--- config.mk ---
export PLATFORM = ihp-sg13g2
export DESIGN_NAME = packet_assembler_flat
export DESIGN_NICKNAME = d
export VERILOG_FILES = /design/src/rtl/packet_assembler_pkg.sv /design/src/rtl/packet_assembler_if.sv /design/src/rtl/packet_assembler_out_slot.sv /design/src/rtl/packet_assembler.sv /design/src/flat_wrapper.sv
export SDC_FILE = /design/constraint.sdc
export NUM_CORES = 1
export LEC_CHECK = 0
export BUFFER_PORTS_ARGS = -buffer_cell sg13g2_buf_2
export CAP_MARGIN = 20
export CORE_UTILIZATION = 25
export CTS_BUF_LIST = sg13g2_buf_16
export DETAILED_ROUTE_END_ITERATION = 8
export GPL_TIMING_DRIVEN = 0
export PLACE_DENSITY_LB_ADDON = 0.2
export SYNTH_ARGS = -nofsm -noshare
export SYNTH_HDL_FRONTEND = slang
export SYNTH_SLANG_ARGS = --single-unit
--- constraint.sdc ---
create_clock -name clock -period 1.2 [get_ports clock]
set_input_delay 0 -clock clock [delete_from_list [all_inputs] [get_ports clock]]
set_output_delay 0 -clock clock [all_outputs]
set_load 0.05 [all_outputs]
--- src/rtl/packet_assembler_pkg.sv ---
// Shared definitions for the packet framing path.
// - Default field and drop-counter widths.
// - FSM state codes for the word assembler.
// - Packet field bundle, also used by the downstream pass-through stage.
// - Framing-error classifier used by the assembler FSM.
package packet_assembler_pkg;

  localparam int PKT_WIDTH      = 16;
  localparam int DROP_CNT_WIDTH = 8;

  // Assembler states: which word of the frame is expected next.
  localparam logic [1:0] ST_HDR  = 2'd0;
  localparam logic [1:0] ST_ADDR = 2'd1;
  localparam logic [1:0] ST_DATA = 2'd2;

  typedef struct packed {
    logic [PKT_WIDTH-1:0] header;
    logic [PKT_WIDTH-1:0] addr;
    logic [PKT_WIDTH-1:0] data;
  } packet_t;

  // A framing error is a non-sof word where a header is expected, or a
  // sof word arriving while a frame is only partially collected.
  function automatic logic framing_error(input logic [1:0] state, input logic sof);
    logic err;
    case (state)
      ST_HDR:  err = !sof;
      ST_ADDR: err = sof;
      ST_DATA: err = sof;
      default: err = 1'b0;
    endcase
    return err;
  endfunction

endpackage

--- src/rtl/packet_assembler_if.sv ---
// Bus bundle for packet_assembler.
// - io_in_*        : serial word stream (valid/ready, sof marks header word).
// - io_outPacket_* : assembled packet (valid/ready, header/addr/data).
// - io_dropCount   : saturating framing-error count.
// Modports: master = word producer / packet consumer side, slave = assembler.
interface packet_assembler_if
  import packet_assembler_pkg::*;
#(
  parameter int WIDTH     = PKT_WIDTH,
  parameter int CNT_WIDTH = DROP_CNT_WIDTH
);
  logic                 io_in_valid;
  logic                 io_in_ready;
  logic [WIDTH-1:0]     io_in_bits;
  logic                 io_in_sof;
  logic                 io_outPacket_valid;
  logic                 io_outPacket_ready;
  logic [WIDTH-1:0]     io_outPacket_header;
  logic [WIDTH-1:0]     io_outPacket_addr;
  logic [WIDTH-1:0]     io_outPacket_data;
  logic [CNT_WIDTH-1:0] io_dropCount;

  modport master (
    output io_in_valid, io_in_bits, io_in_sof, io_outPacket_ready,
    input  io_in_ready, io_outPacket_valid, io_outPacket_header,
           io_outPacket_addr, io_outPacket_data, io_dropCount
  );

  modport slave (
    input  io_in_valid, io_in_bits, io_in_sof, io_outPacket_ready,
    output io_in_ready, io_outPacket_valid, io_outPacket_header,
           io_outPacket_addr, io_outPacket_data, io_dropCount
  );
endinterface

--- src/rtl/packet_assembler_out_slot.sv ---
// packet_out_slot: one-entry valid/ready holding register for a packet.
// Ports:
// - clock, reset  : clock, asynchronous active-low reset.
// - load_i, pkt_i : write a new packet (only issued when free_o is high).
// - ready_i       : downstream accepts the held packet.
// - valid_o, pkt_o: held packet, stable while valid_o && !ready_i.
// - free_o        : slot can take a packet this cycle (empty or draining).
module packet_out_slot #(
  parameter int WIDTH = 16
) (
  input  logic               clock,
  input  logic               reset,
  input  logic               load_i,
  input  logic [3*WIDTH-1:0] pkt_i,
  input  logic               ready_i,
  output logic               valid_o,
  output logic [3*WIDTH-1:0] pkt_o,
  output logic               free_o
);
  logic               valid_q, valid_d;
  logic [3*WIDTH-1:0] pkt_q, pkt_d;

  // Next slot contents: a load wins over a drain, so load+drain keeps valid.
  always_comb begin
    valid_d = valid_q;
    pkt_d   = pkt_q;
    if (load_i) begin
      valid_d = 1'b1;
      pkt_d   = pkt_i;
    end else if (valid_q && ready_i) begin
      valid_d = 1'b0;
    end else begin
      valid_d = valid_q;
    end
  end

  // Slot registers.
  always_ff @(posedge clock or negedge reset) begin
    if (!reset) begin
      valid_q <= 1'b0;
      pkt_q   <= '0;
    end else begin
      valid_q <= valid_d;
      pkt_q   <= pkt_d;
    end
  end

  assign free_o  = !valid_q || ready_i;
  assign valid_o = valid_q;
  assign pkt_o   = pkt_q;
endmodule

--- src/rtl/packet_assembler.sv ---
// packet_assembler: collects header/addr/data words from a serial stream
// into one parallel packet.
// Ports:
// - clock, reset : clock, asynchronous active-low reset.
// - io (slave)   : word input stream, packet output, drop counter.
// Misframed words are counted (saturating) in io_dropCount. Backpressure
// from the packet output only reaches the input while the data word is due.
module packet_assembler
  import packet_assembler_pkg::*;
#(
  parameter int WIDTH     = PKT_WIDTH,
  parameter int CNT_WIDTH = DROP_CNT_WIDTH
) (
  input logic               clock,
  input logic               reset,
  packet_assembler_if.slave io
);
  logic [1:0]           state_q, state_d;
  logic [WIDTH-1:0]     hdr_q, hdr_d;
  logic [WIDTH-1:0]     addr_q, addr_d;
  logic [CNT_WIDTH-1:0] drop_q, drop_d;

  logic               in_ready_s;
  logic               accept_s;
  logic               err_s;
  logic               load_s;
  logic               slot_free_s;
  logic               slot_valid_s;
  logic [3*WIDTH-1:0] slot_pkt_s;

  // Input ready: only the data word waits for room in the output slot.
  // Ready never looks at io_in_sof, so a sof word also waits there.
  always_comb begin
    case (state_q)
      ST_HDR:  in_ready_s = 1'b1;
      ST_ADDR: in_ready_s = 1'b1;
      ST_DATA: in_ready_s = slot_free_s;
      default: in_ready_s = 1'b1;
    endcase
  end

  assign accept_s = io.io_in_valid && in_ready_s;
  assign err_s    = accept_s && framing_error(state_q, io.io_in_sof);

  // Frame FSM: a sof word always restarts the frame with itself as header.
  always_comb begin
    state_d = state_q;
    hdr_d   = hdr_q;
    addr_d  = addr_q;
    load_s  = 1'b0;
    if (accept_s) begin
      case (state_q)
        ST_HDR: begin
          if (io.io_in_sof) begin
            hdr_d   = io.io_in_bits;
            state_d = ST_ADDR;
          end else begin
            state_d = ST_HDR;
          end
        end
        ST_ADDR: begin
          if (io.io_in_sof) begin
            hdr_d   = io.io_in_bits;
            state_d = ST_ADDR;
          end else begin
            addr_d  = io.io_in_bits;
            state_d = ST_DATA;
          end
        end
        ST_DATA: begin
          if (io.io_in_sof) begin
            hdr_d   = io.io_in_bits;
            state_d = ST_ADDR;
          end else begin
            load_s  = 1'b1;
            state_d = ST_HDR;
          end
        end
        default: state_d = ST_HDR;
      endcase
    end else begin
      state_d = state_q;
    end
  end

  // Saturating framing-error counter.
  always_comb begin
    if (err_s && (drop_q != {CNT_WIDTH{1'b1}})) begin
      drop_d = drop_q + {{(CNT_WIDTH-1){1'b0}}, 1'b1};
    end else begin
      drop_d = drop_q;
    end
  end

  // FSM, shadow and counter registers.
  always_ff @(posedge clock or negedge reset) begin
    if (!reset) begin
      state_q <= ST_HDR;
      hdr_q   <= '0;
      addr_q  <= '0;
      drop_q  <= '0;
    end else begin
      state_q <= state_d;
      hdr_q   <= hdr_d;
      addr_q  <= addr_d;
      drop_q  <= drop_d;
    end
  end

  packet_out_slot #(.WIDTH(WIDTH)) u_slot (
    .clock   (clock),
    .reset   (reset),
    .load_i  (load_s),
    .pkt_i   ({hdr_q, addr_q, io.io_in_bits}),
    .ready_i (io.io_outPacket_ready),
    .valid_o (slot_valid_s),
    .pkt_o   (slot_pkt_s),
    .free_o  (slot_free_s)
  );

  assign io.io_in_ready         = in_ready_s;
  assign io.io_outPacket_valid  = slot_valid_s;
  assign io.io_outPacket_header = slot_pkt_s[3*WIDTH-1:2*WIDTH];
  assign io.io_outPacket_addr   = slot_pkt_s[2*WIDTH-1:WIDTH];
  assign io.io_outPacket_data   = slot_pkt_s[WIDTH-1:0];
  assign io.io_dropCount        = drop_q;
endmodule
--- src/flat_wrapper.sv ---
// flat-port wrapper written by rule: the top's interface ports become plain ports
module packet_assembler_flat import packet_assembler_pkg::*;
#(
  parameter int WIDTH     = PKT_WIDTH,
  parameter int CNT_WIDTH = DROP_CNT_WIDTH
)
  (clock, reset, io_io_in_valid, io_io_in_bits, io_io_in_sof, io_io_outPacket_ready, io_io_in_ready, io_io_outPacket_valid, io_io_outPacket_header, io_io_outPacket_addr, io_io_outPacket_data, io_io_dropCount);
  packet_assembler_if #(.WIDTH(WIDTH), .CNT_WIDTH(CNT_WIDTH)) io_i ();
  input logic clock;
  input logic reset;
  input wire logic [$bits(io_i.io_in_valid)-1:0] io_io_in_valid;
  input wire logic [$bits(io_i.io_in_bits)-1:0] io_io_in_bits;
  input wire logic [$bits(io_i.io_in_sof)-1:0] io_io_in_sof;
  input wire logic [$bits(io_i.io_outPacket_ready)-1:0] io_io_outPacket_ready;
  output wire logic [$bits(io_i.io_in_ready)-1:0] io_io_in_ready;
  output wire logic [$bits(io_i.io_outPacket_valid)-1:0] io_io_outPacket_valid;
  output wire logic [$bits(io_i.io_outPacket_header)-1:0] io_io_outPacket_header;
  output wire logic [$bits(io_i.io_outPacket_addr)-1:0] io_io_outPacket_addr;
  output wire logic [$bits(io_i.io_outPacket_data)-1:0] io_io_outPacket_data;
  output wire logic [$bits(io_i.io_dropCount)-1:0] io_io_dropCount;
  assign io_i.io_in_valid = io_io_in_valid;
  assign io_i.io_in_bits = io_io_in_bits;
  assign io_i.io_in_sof = io_io_in_sof;
  assign io_i.io_outPacket_ready = io_io_outPacket_ready;
  assign io_io_in_ready = io_i.io_in_ready;
  assign io_io_outPacket_valid = io_i.io_outPacket_valid;
  assign io_io_outPacket_header = io_i.io_outPacket_header;
  assign io_io_outPacket_addr = io_i.io_outPacket_addr;
  assign io_io_outPacket_data = io_i.io_outPacket_data;
  assign io_io_dropCount = io_i.io_dropCount;
  packet_assembler #(.WIDTH(WIDTH), .CNT_WIDTH(CNT_WIDTH)) u_core (.clock(clock), .reset(reset), .io(io_i));
endmodule
==> metrics.md, run 1 <==
| Metric | Value |
|---|---|
| Status | complete, but fails checks |
| Failing checks | fanout limit |
| Buffers on Ports | between 70 and 80 |
| Final Instance Area | 8620 sq um |
| First-pass GRT wire length | 19.5 mm |
| Multi-input logic area | between 1500 and 2000 sq um |
| I/O pin count | 79 |
| Hold crit path type | in -> reg |
| Area grow syn2layout | 31.7% |
| Yosys cell types | 26 |
| Mapped Nets | 256 |
| Worst Path Arrival | approximately 1.2 ns |
| Placed Instance Area | about 7400 sq um |
| Sink Count | 91 |
| Final worst slack | 0.0541 ns |
| Top cells by area, synth | dfrbpq_1, mux2_1, o21ai_1 |
| Initial antenna violation count | 0 |
| Final slew viol count | 0 |
| First-iteration detailed-routing DRC count | 76 |
| CTS tree | done |
| Number of max-cap violations | 0 |
| Drt via density | between 5 and 6 |
| Tap cells | 0 |
| Fin util | around 34% |
| DRT Wirelength | 13.2 mm |
| DR DRC count | 0 |
| Leak pwr | 1.13 uW |
| GPL Wtd Cong | 0.473 |
| YS warnings | 1 |
| Synth Register Bits | 91 |
| Post-DP HPWL | about 10 mm |
| Num rows | 42 |
| Setup CP Type | reg -> reg |
| Pre-CTS WS | -0.520 ns |
| GRT overflow | 0 |
| # fillers | about 1600 |
| Clk pin slew, worst setup/hold paths | around 0.03 ns |
| Final hold slack | ~0.04 ns |
| N_diodes | 0 |
| Initial Util | around 26% |
| Total Nets Final | around 400 |
| Final ANT Viol Nets | 0 |
| Final min period | 1.15 ns |
| CTS Buffer Depth | 2 |
| Final worst path period share | ~95% |
| H-tree Lvls | 4 |
| Die height | 197 um |
| Gr usage total | between 4 and 5% |
| Setup TNS | 0 ns |
| Largest net degree at the start of global routing | 17 |
| Max Freq | 873 MHz |
| Die area | 38700 sq um |
| Vias in the first global route | 2540 |
| Final setup fails | 0 |
| Hold violation count in the final report | 0 |
| Crit-path max FO | 8 |
| CP endpoint kind | flop |
| WL/cell | around 35 um |
| Die X | 197 um |
| Cell area power density | about 1300 nW/um^2 |
| Max-fanout violation count | 1 |
| Syn_area_per_cell | roughly 28 sq um |
| Worst-Margin Slew | between 0.3 and 0.4 ns |
| Skew final | slightly above 0.004 ns |
| Pre-antenna DRT Iters | 4 |
| Synth top area share | around 68% |
| Netlist Area Pre-Place | roughly 6500 sq um |
| Predominant post-synthesis flop cell | dfrbpq_1 |
| Post-synthesis sequential area ratio | between 60 and 70% |
| Via count | 2230 |
| Clock Tree Root | buf_16 |
| FF+latch area | 4460 sq um |
| Slew HR | a little under nine tenths |
| Latest clock arrival within the worst-skew pair | 0.21 ns |
| Layout cell share with drive strength beyond 1 | about a third |
| Synth Instances | roughly 240 |
| CP startpoint kind | flop |
| Peak VDD IR | around 7 mV |
| Area leader, netlist | dfrbpq_1 |
| Worst Path Required | roughly 1.3 ns |
| Clock buffer count from CTS | 17 |
| Core area | between 20000 and 30000 sq um |
## sequential cells by signal, summed over array words and instances (netlist names)
signal	flops
u_core.hdr_q	16
u_core.state_q	2
u_core.addr_q	16
u_core.io.io_dropCount	8
u_core.u_slot.pkt_o	48
u_core.u_slot.valid_o	1
## where the power goes
part           total (uW)  switching, uW  internal, uW
clock                2990            933          2050
sequential           5860            373          5490
combinational        2740           1740           993
total               11600           3050          8540
## synth_stat cells (2+ instances only)
library cell  number
nor2_1             4
nand4_1            2
and2_1             3
buf_2              5
nand3_1            6
buf_4              3
xor2_1             2
dfrbpq_1          91
mux2_1            82
inv_1              6
o21ai_1            8
nand2_1            6
a21oi_1            4
## through the flow
step / power (uW) / instances
4_1_cts: 11700 / 374
5_1_grt: 12000 / 378
3_5_place_dp: 8640 / 335
2_1_floorplan: 7720 / 235
6_report: 11600 / 378
3_3_place_gp: 8620 / 313
## critical path: stages, from the launching register on
cell and delay (ns):
dfrbpq_2 0.20, inv_4 0.04, nor2_2 0.06, nand3_1 0.10
buf_2 0.11, buf_4 0.09, buf_8 0.09, buf_4 0.10
buf_16 0.09, mux2_1 0.13
## per-layer routing
metal   routed length [um]  GRT usage, %  share of wire (%)  up-vias
Metal2                6800          10.9                 51     1038
Metal3                6440          8.38                 49        4
Metal5                   0             0                  0        -
Metal1                   -             -                  -     1188
Metal4                  12             0              0.091        0
## what timing repair did
item	CTS	global route
gates resized for setup	18	4
endpoints found under the setup margin	56	27
hold buffers	17	0
setup buffers	0	4
hold endpoints to repair	49	0
pin swaps	1	0
## area by class of cell
| cell class | instances | share of cell area, % |
|---|---|---|
| plain buffers | 10 | 1.58 |
| clock buffers | 17 | 8.94 |
| clock inverters | 5 | 0.316 |
| inverters | 7 | 0.505 |
| multi-input cells | 127 | 22.4 |
| flip-flops and latches | 91 | 51.7 |
| repair buffers | 121 | 14.5 |
## cell families (layout without fill, tap and decap cells)
group | Yosys count | count (layout) | share of synthesized area, %
AOI/OAI and AO/OA | 13 | 13 | 1.89
xor gates and xnor gates | 2 | 2 | 0.444
buffers and inverters | 17 | 160 | 2.44
DFF | 91 | 91 | 68.1
muxes | 83 | 83 | 23.0
and+or+nand+nor | 29 | 29 | 4.08
## worst paths after layout
path                       cells after the start                        end  slack, ns                 startpoint
setup / recovery                               9    u_core.u_slot.pkt_o[20]       0.05          u_core.state_q[1]
hold / removal                                 3      u_core.u_slot.valid_o       0.04      io_io_outPacket_ready
setup reg to reg                               9    u_core.u_slot.pkt_o[20]       0.05          u_core.state_q[1]
hold reg to reg                                1  u_core.io.io_dropCount[3]       0.30  u_core.io.io_dropCount[3]
max in group asynchronous                      5            u_core.hdr_q[1]       0.31                      reset
min in group asynchronous                      2    u_core.u_slot.pkt_o[41]       0.16                      reset
## cells in the final DEF, fill, tap and decap left out, types with 4 or more instances in the layout
cell | netlist | final
a21oi_1 | 4 | 4
buf_1 | 1 | 19
buf_16 | 0 | 18
buf_2 | 5 | 86
buf_4 | 3 | 5
dfrbpq_1 | 91 | 89
dlygate4sd3_1 | 0 | 17
inv_1 | 6 | 11
mux2_1 | 82 | 82
nand2_1 | 6 | 6
nand3_1 | 6 | 6
o21ai_1 | 8 | 8
Power figures use the tool's default switching activity.
==> inputs of run 2 (changes only) <==
--- a/config.mk
+++ b/config.mk
@@ -5,6 +5,7 @@
 export SDC_FILE = /design/constraint.sdc
 export NUM_CORES = 1
 export LEC_CHECK = 0
+export ABC_AREA = 1
 export BUFFER_PORTS_ARGS = -buffer_cell sg13g2_buf_2
 export CAP_MARGIN = 20
 export CORE_UTILIZATION = 25
==> run 2 against run 1 <==
The flow still finishes with violations (fanout limit). First-iteration DRC count increased by 3.9%. Fmax up 0.18%. Cell count grew 43%. Count of clock-buffer cells in the layout unchanged. Non-clock buffer count up 14. Routed wire length increased by 14%. Register-to-register slack hardly changed. Flip-flop and latch count did not move. Die area is 2.2% higher. Sequential power down 4.6%. Clock power up 2%. Critical path depth up 1. Critical path type unchanged.
==> metrics.md, run 2 <==
| Metric | Value |
|---|---|
| First-pass GRT wire length | 22.4 mm |
| Num rows | 42 |
| Final slew viol count | 0 |
| WL/cell | between 20 and 30 um |
| Die height | ~200 um |
| Failing checks | fanout limit |
| Hold violation count in the final report | 0 |
| Final non-filler cell total | 542 |
| Skew final | approximately 0.0043 ns |
| Mux cell area share after synthesis | 0% |
| Pre-antenna DRT Iters | 4 |
| Multi-input logic area | approximately 1800 sq um |
| Commonest non-fill, non-tap cells in the layout | nand2_1, buf_2, dfrbpq_1, o21ai_1, inv_1 |
| Core area | 25900 sq um |
| Post-DP HPWL | between 10 and 15 mm |
| Clock Tree Root | buf_16 |
| Final Instance Area | between 9000 and 10000 sq um |
| Commonest cells in the netlist | nand2_1, dfrbpq_1, o21ai_1 |
| Final min period | 1.14 ns |
| Setup CP Type | reg -> reg |
| Final setup fails | 0 |
| Top cells by area, synth | dfrbpq_1, o21ai_1, nand2_1 |
| Max-fanout violation count | 1 |
| Post-synthesis sequential area ratio | between 60% and 70% |
| Placed Instance Area | around 7700 sq um |
| Clock buffer count from CTS | 17 |
| Internal power | between 8000 and 9000 uW |
| CTS tree | done |
| Via count | about 2900 |
| Mapped Nets | just over 400 |
| Synth Instances | around 380 |
| Area leader, netlist | dfrbpq_1 |
| DR DRC count | 0 |
| Gr usage total | 5.12% |
| Worst Path Arrival | 1.22 ns |
| Sink Count | 91 |
| GPL Wtd Cong | 0.521 |
| Top-count cell post-synth | nand2_1 |
| Largest family of logic cells by synthesized area | simple AND/OR/NAND/NOR gates |
| CP endpoint kind | flop |
| Commonest non-fill, non-tap cell in the layout | nand2_1 |
| Crit-path max FO | 8 |
| Clk pwr share | around 28% |
| XOR/XNOR Fraction of Synth Area | less than 1% |
| Combinational Power Share | 21.2% |
| Cells after DPL | 495 |
| DRT Wirelength | between 15 and 20 mm |
| Slew HR | between 80 and 90% |
| Syn_area_per_cell | between 15 and 20 sq um |
| Predominant post-synthesis flop cell | dfrbpq_1 |
| Hold path start | io_io_in_bits[6] |
| Number of max-cap violations | 0 |
| Netlist Area Pre-Place | ~6700 sq um |
| Hold crit path type | in -> reg |
| Drt via density | roughly 5.3 |
| Initial Util | about a quarter |
| Psw | approximately 2900 uW |
| RSZ-0062 raised after global routing | true |
| Yosys cell types | 18 |
| Total power draw | between 10000 and 15000 uW |
| Origin of the worst setup path | u_core.state_q[1] |
| H-tree Lvls | 4 |
| Largest net degree at the start of global routing | 17 |
| Latest clock arrival within the worst-skew pair | 0.21 ns |
| Vias in the first global route | 3120 |
| Reg2reg start | u_core.state_q[1] |
| Pre-CTS WS | -0.406 ns |
| Final ANT Viol Nets | 0 |
| Simple-gate share of the synthesized area | approximately 14% |
| Max reg flops | 48 |
| # fillers | about 1700 |
| Buffers on Ports | just under 80 |
| Final worst slack | between 0.05 and 0.06 ns |
| Final worst path period share | between 90% and 100% |
| Total Nets Final | between 500 and 600 |
| CTS Buffer Depth | 2 |
| FF+latch area | between 4000 and 5000 sq um |
| N_diodes | 0 |
| CP startpoint kind | flop |
| Synth Register Bits | 91 |
| Clk pin slew, worst setup/hold paths | around 0.030 ns |
| Compound-Gate Fraction of Synth Area | 11.7% |
| Cell area power density | 1210 nW/um^2 |
| Seq pwr share | approximately 51% |
| YS warnings | 1 |
| Die X | 199 um |
| GRT overflow | 0 |
| Die area | just under 40000 sq um |
| Fin util | between 30% and 40% |
| Worst-Margin Slew | approximately 0.25 ns |
| Max Freq | between 800 and 900 MHz |
| Layout cell share with drive strength beyond 1 | between 20% and 30% |
| Status | complete, but fails checks |
| I/O pin count | 79 |
| Initial antenna violation count | 0 |
| Worst Path Required | ~1.3 ns |
| First-iteration detailed-routing DRC count | approximately 80 |
| Tap cells | 0 |
| Peak VDD IR | ~13 mV |
| Synth top area share | 66.4% |
| Switching Share | between 20% and 30% |
| Leak pwr | 1.11 uW |
| Area grow syn2layout | 34.6% |
## run 2: cell count changes after synthesis, sizes merged, moves of 2 or more
| cell | change |
|---|---|
| and2 | -3 |
| buf | +9 |
| inv | +52 |
| mux2 | -83 |
| nand2 | +98 |
| nand3 | +3 |
| nor2 | +2 |
| o21ai | +75 |
## run 2: final timing paths
path	end	slack, ns	cells past startpoint
worst max-delay path	u_core.u_slot.pkt_o[19]	0.06	10
worst min-delay path	u_core.u_slot.pkt_o[6]	0.006	3
worst max register to register	u_core.u_slot.pkt_o[19]	0.06	10
worst min register to register	u_core.u_slot.pkt_o[16]	0.28	2
max in group asynchronous	u_core.hdr_q[7]	0.35	5
min in group asynchronous	u_core.u_slot.pkt_o[18]	0.24	3
## run 2: logic make-up (layout without fill, tap and decap cells)
family | after synthesis | after routing
xor+xnor | 3 | 3
buf+inv | 78 | 236
simple gates | 125 | 125
flops | 91 | 91
compound gates | 87 | 87
## run 2: stage by stage
stage               setup TNS (ns)  hold WS (ns)
CTS                              0      0.000627
floorplan                        0        0.0738
global placement            -20.15         0.156
finish                           0       0.00551
detailed placement          -11.54         0.169
global route                -0.454        0.0150
## run 2: final cells by class
class,instances,area share (%)
Clock inverter,15,0.903
Timing Repair Buffer,128,14.8
Sequential cell,91,49.4
Inverter,59,3.61
Clock buffer,17,8.52
Buffer,17,2.91
Multi-Input combinational cell,215,19.9
## run 2: metal layers
layer   wire (um)  global-route usage, %
Metal3       7120                   8.75
Metal4         93                      0
Metal2       7860                   12.0
Metal5          0                      0
## run 2: power groups by stage
stage	Clock [uW]	Combinational, uW	Sequential, uW
after floorplan	0	531	6570
after global placement	0	2270	5630
after detailed placement	0	2320	5630
after CTS	3100	2340	5610
after global routing	3210	2510	5680
final	3050	2330	5590
## run 2: worst max-delay path: stages, from the launching register on
cell and delay (ns):
dfrbpq_2 0.20, inv_4 0.04, nor2_2 0.08, buf_1 0.09
nand3_1 0.09, buf_4 0.11, buf_8 0.08, buf_16 0.08
buf_16 0.07, buf_16 0.07, o21ai_1 0.09
## run 2: what timing repair did
item                                    in CTS  in global routing
hold endpoints to repair                     2                  0
pin swaps                                    1                  8
gates resized for setup                     20                 36
setup buffers                                6                  9
endpoints found under the setup margin      68                 66
hold buffers                                 2                  0
==> inputs of run 3 (changes only) <==
--- a/config.mk
+++ b/config.mk
@@ -8,6 +8,8 @@
 export ABC_AREA = 1
 export BUFFER_PORTS_ARGS = -buffer_cell sg13g2_buf_2
 export CAP_MARGIN = 20
+export CELL_PAD_IN_SITES_DETAIL_PLACEMENT = 0
+export CELL_PAD_IN_SITES_GLOBAL_PLACEMENT = 1
 export CORE_UTILIZATION = 25
 export CTS_BUF_LIST = sg13g2_buf_16
 export DETAILED_ROUTE_END_ITERATION = 8
==> run 3 against run 2 <==
Flip-flop and latch count unchanged. Final area increased by 0.10%. First-iteration DRC count increased by 18%. Register-to-register slack improved by 0.02 ns. The flow still finishes with violations (fanout limit).
==> metrics.md, run 3 (synthesized netlist as in run 2, its figures left out) <==
| Metric | Value |
|---|---|
| Status | complete, but fails checks |
| Failing checks | fanout limit |
| Max-fanout violation count | 1 |
| Core area | about 26000 sq um |
| I/O pin count | around 80 |
| Final slew viol count | 0 |
| Clk pin slew, worst setup/hold paths | ~0.03 ns |
| Tap cells | 0 |
| DR DRC count | 0 |
| Commonest non-fill, non-tap cells in the layout | nand2_1, buf_2, dfrbpq_1, o21ai_1, inv_1 |
| CTS tree | done |
| Total power draw | 10900 uW |
| Worst hold path endpoint | u_core.u_slot.pkt_o[14] |
| Sink Count | 91 |
| Reg2reg start | u_core.state_q[1] |
| Final ANT Viol Nets | 0 |
| Leak pwr | ~1.1 uW |
| Worst R2R End | u_core.u_slot.pkt_o[46] |
| Num rows | 42 |
| Final worst path period share | between 90 and 100% |
| Final non-filler cell total | around 540 |
| Hold violation count in the final report | 0 |
| RSZ-0062 raised after global routing | true |
| Final min period | between 1 and 1.5 ns |
| Setup TNS | 0 ns |
| Placed Instance Area | roughly 7700 sq um |
| DRT Wirelength | 15.5 mm |
| R2r setup slk | roughly 0.078 ns |
| Commonest non-fill, non-tap cell in the layout | nand2_1 |
| Slew HR | between 90% and 100% |
| CP startpoint kind | flop |
| Peak VDD IR | ~13 mV |
| Clock Tree Root | buf_16 |
| Vias in the first global route | roughly 3300 |
| GPL Wtd Cong | around 0.5 |
| CTS Buffer Depth | 2 |
| Post-DP HPWL | 12.0 mm |
| Layout cell share with drive strength beyond 1 | 26.1% |
| First-iteration detailed-routing DRC count | 93 |
| Area grow syn2layout | 34.8% |
| Final Instance Area | ~9100 sq um |
| Pre-antenna DRT Iters | 4 |
| Max reg flops | 48 |
| Buffers on Ports | ~80 |
| Die area | around 40000 sq um |
| Worst Path Arrival | between 1 and 1.5 ns |
| First-pass GRT wire length | ~23 mm |
| Reg2reg path depth | 10 |
| Final setup fails | 0 |
| Worst-Margin Slew | about 0.24 ns |
| Total Nets Final | approximately 560 |
| Hold Crit Depth | 3 |
| Worst Path Required | around 1.3 ns |
| Die X | between 150 and 200 um |
| H-tree Lvls | 4 |
| Initial Util | between 20% and 30% |
| N_diodes | 0 |
| Max Freq | a little under 900 MHz |
| Cell area power density | between 1000 and 1500 nW/um^2 |
| Drt via density | 5.36 |
| CP endpoint kind | flop |
| GRT overflow | 0 |
| WL/cell | a little under 30 um |
| Number of max-cap violations | 0 |
| Hold crit path type | in -> reg |
| Latest clock arrival within the worst-skew pair | 0.22 ns |
| Clock buffer count from CTS | 17 |
| Crit-path max FO | 8 |
| Cells after DPL | 494 |
| Largest net degree at the start of global routing | 17 |
| Skew final | 0.0105 ns |
| Via count | approximately 2900 |
| Gr usage total | 5.44% |
| Hold path start | io_io_in_bits[14] |
| Initial antenna violation count | 0 |
| Die height | a little under 200 um |
| Setup CP Type | reg -> reg |
[run 3: cell types whose count changed in the layout (fill, tap and decap cells not counted), sizes merged]
cell,before,now
dlygate4sd3,2,4
buf,160,163
inv,74,64
[run 3: worst max-delay path by stage]
| stage | start | endpoint | depth (start not counted) |
|---|---|---|---|
| detailed placement | u_core.state_q[1] | u_core.u_slot.pkt_o[41] | 10 |
| CTS | u_core.state_q[1] | u_core.u_slot.pkt_o[36] | 9 |
| global route | u_core.u_slot.valid_o | u_core.u_slot.pkt_o[19] | 10 |
| floorplan | u_core.io.io_dropCount[3] | u_core.io.io_dropCount[5] | 6 |
| global placement | reset | u_core.u_slot.pkt_o[33] | 1 |
| finish | u_core.state_q[1] | u_core.u_slot.pkt_o[46] | 10 |
[run 3: where the power goes]
part | total, uW | internal (uW) | switching (uW)
Clock | 2990 | 2050 | 934
Sequential | 5590 | 5280 | 315
Combinational | 2330 | 684 | 1640
[run 3: through the flow]
step	util, %	hold WS (ns)	worst slack, ns
after detailed placement	29.6	0.168	-0.465
after global routing	35.0	-0.00000847	-0.0320
after CTS	33.7	0.00439	0.00489
after floorplan	-	0.0738	0.0169
final	35.0	0.0116	0.0776
after global placement	28.7	0.173	-0.242
[run 3: critical path: stages (launching register included)]
cell,delay [ns]
dfrbpq_2,0.19
inv_2,0.05
nor2_2,0.09
buf_1,0.09
nand3_1,0.06
buf_2,0.12
buf_8,0.09
buf_16,0.08
buf_16,0.07
buf_16,0.07
o21ai_1,0.09
[run 3: final cells by class]
cell class,instances,area [sq um]
plain buffers,19,256
fillers,1708,16900
clock buffers,17,771
clock inverters,5,27.2
inverters,59,325
flip-flops and latches,91,4470
repair buffers,131,1400
multi-input cells,215,1810
[run 3: metal layers]
layer   part of all wire (%)  GRT usage (%)  vias up  routed length [um]
Metal4                  0.26              0        0                  40
Metal2                    53           12.8     1285                8180
Metal1                     -              -     1584                   -
Metal5                     0              0        -                   0
Metal3                    47           9.26       10                7300
[run 3: repair_timing]
action / in CTS / in global routing
hold buffers: 3 / 1
endpoints found under the setup margin: 68 / 55
hold endpoints to repair: 5 / 1
gates cloned: 0 / 0
pin swaps: 3 / 8
setup buffers: 12 / 6
gates resized for setup: 24 / 38
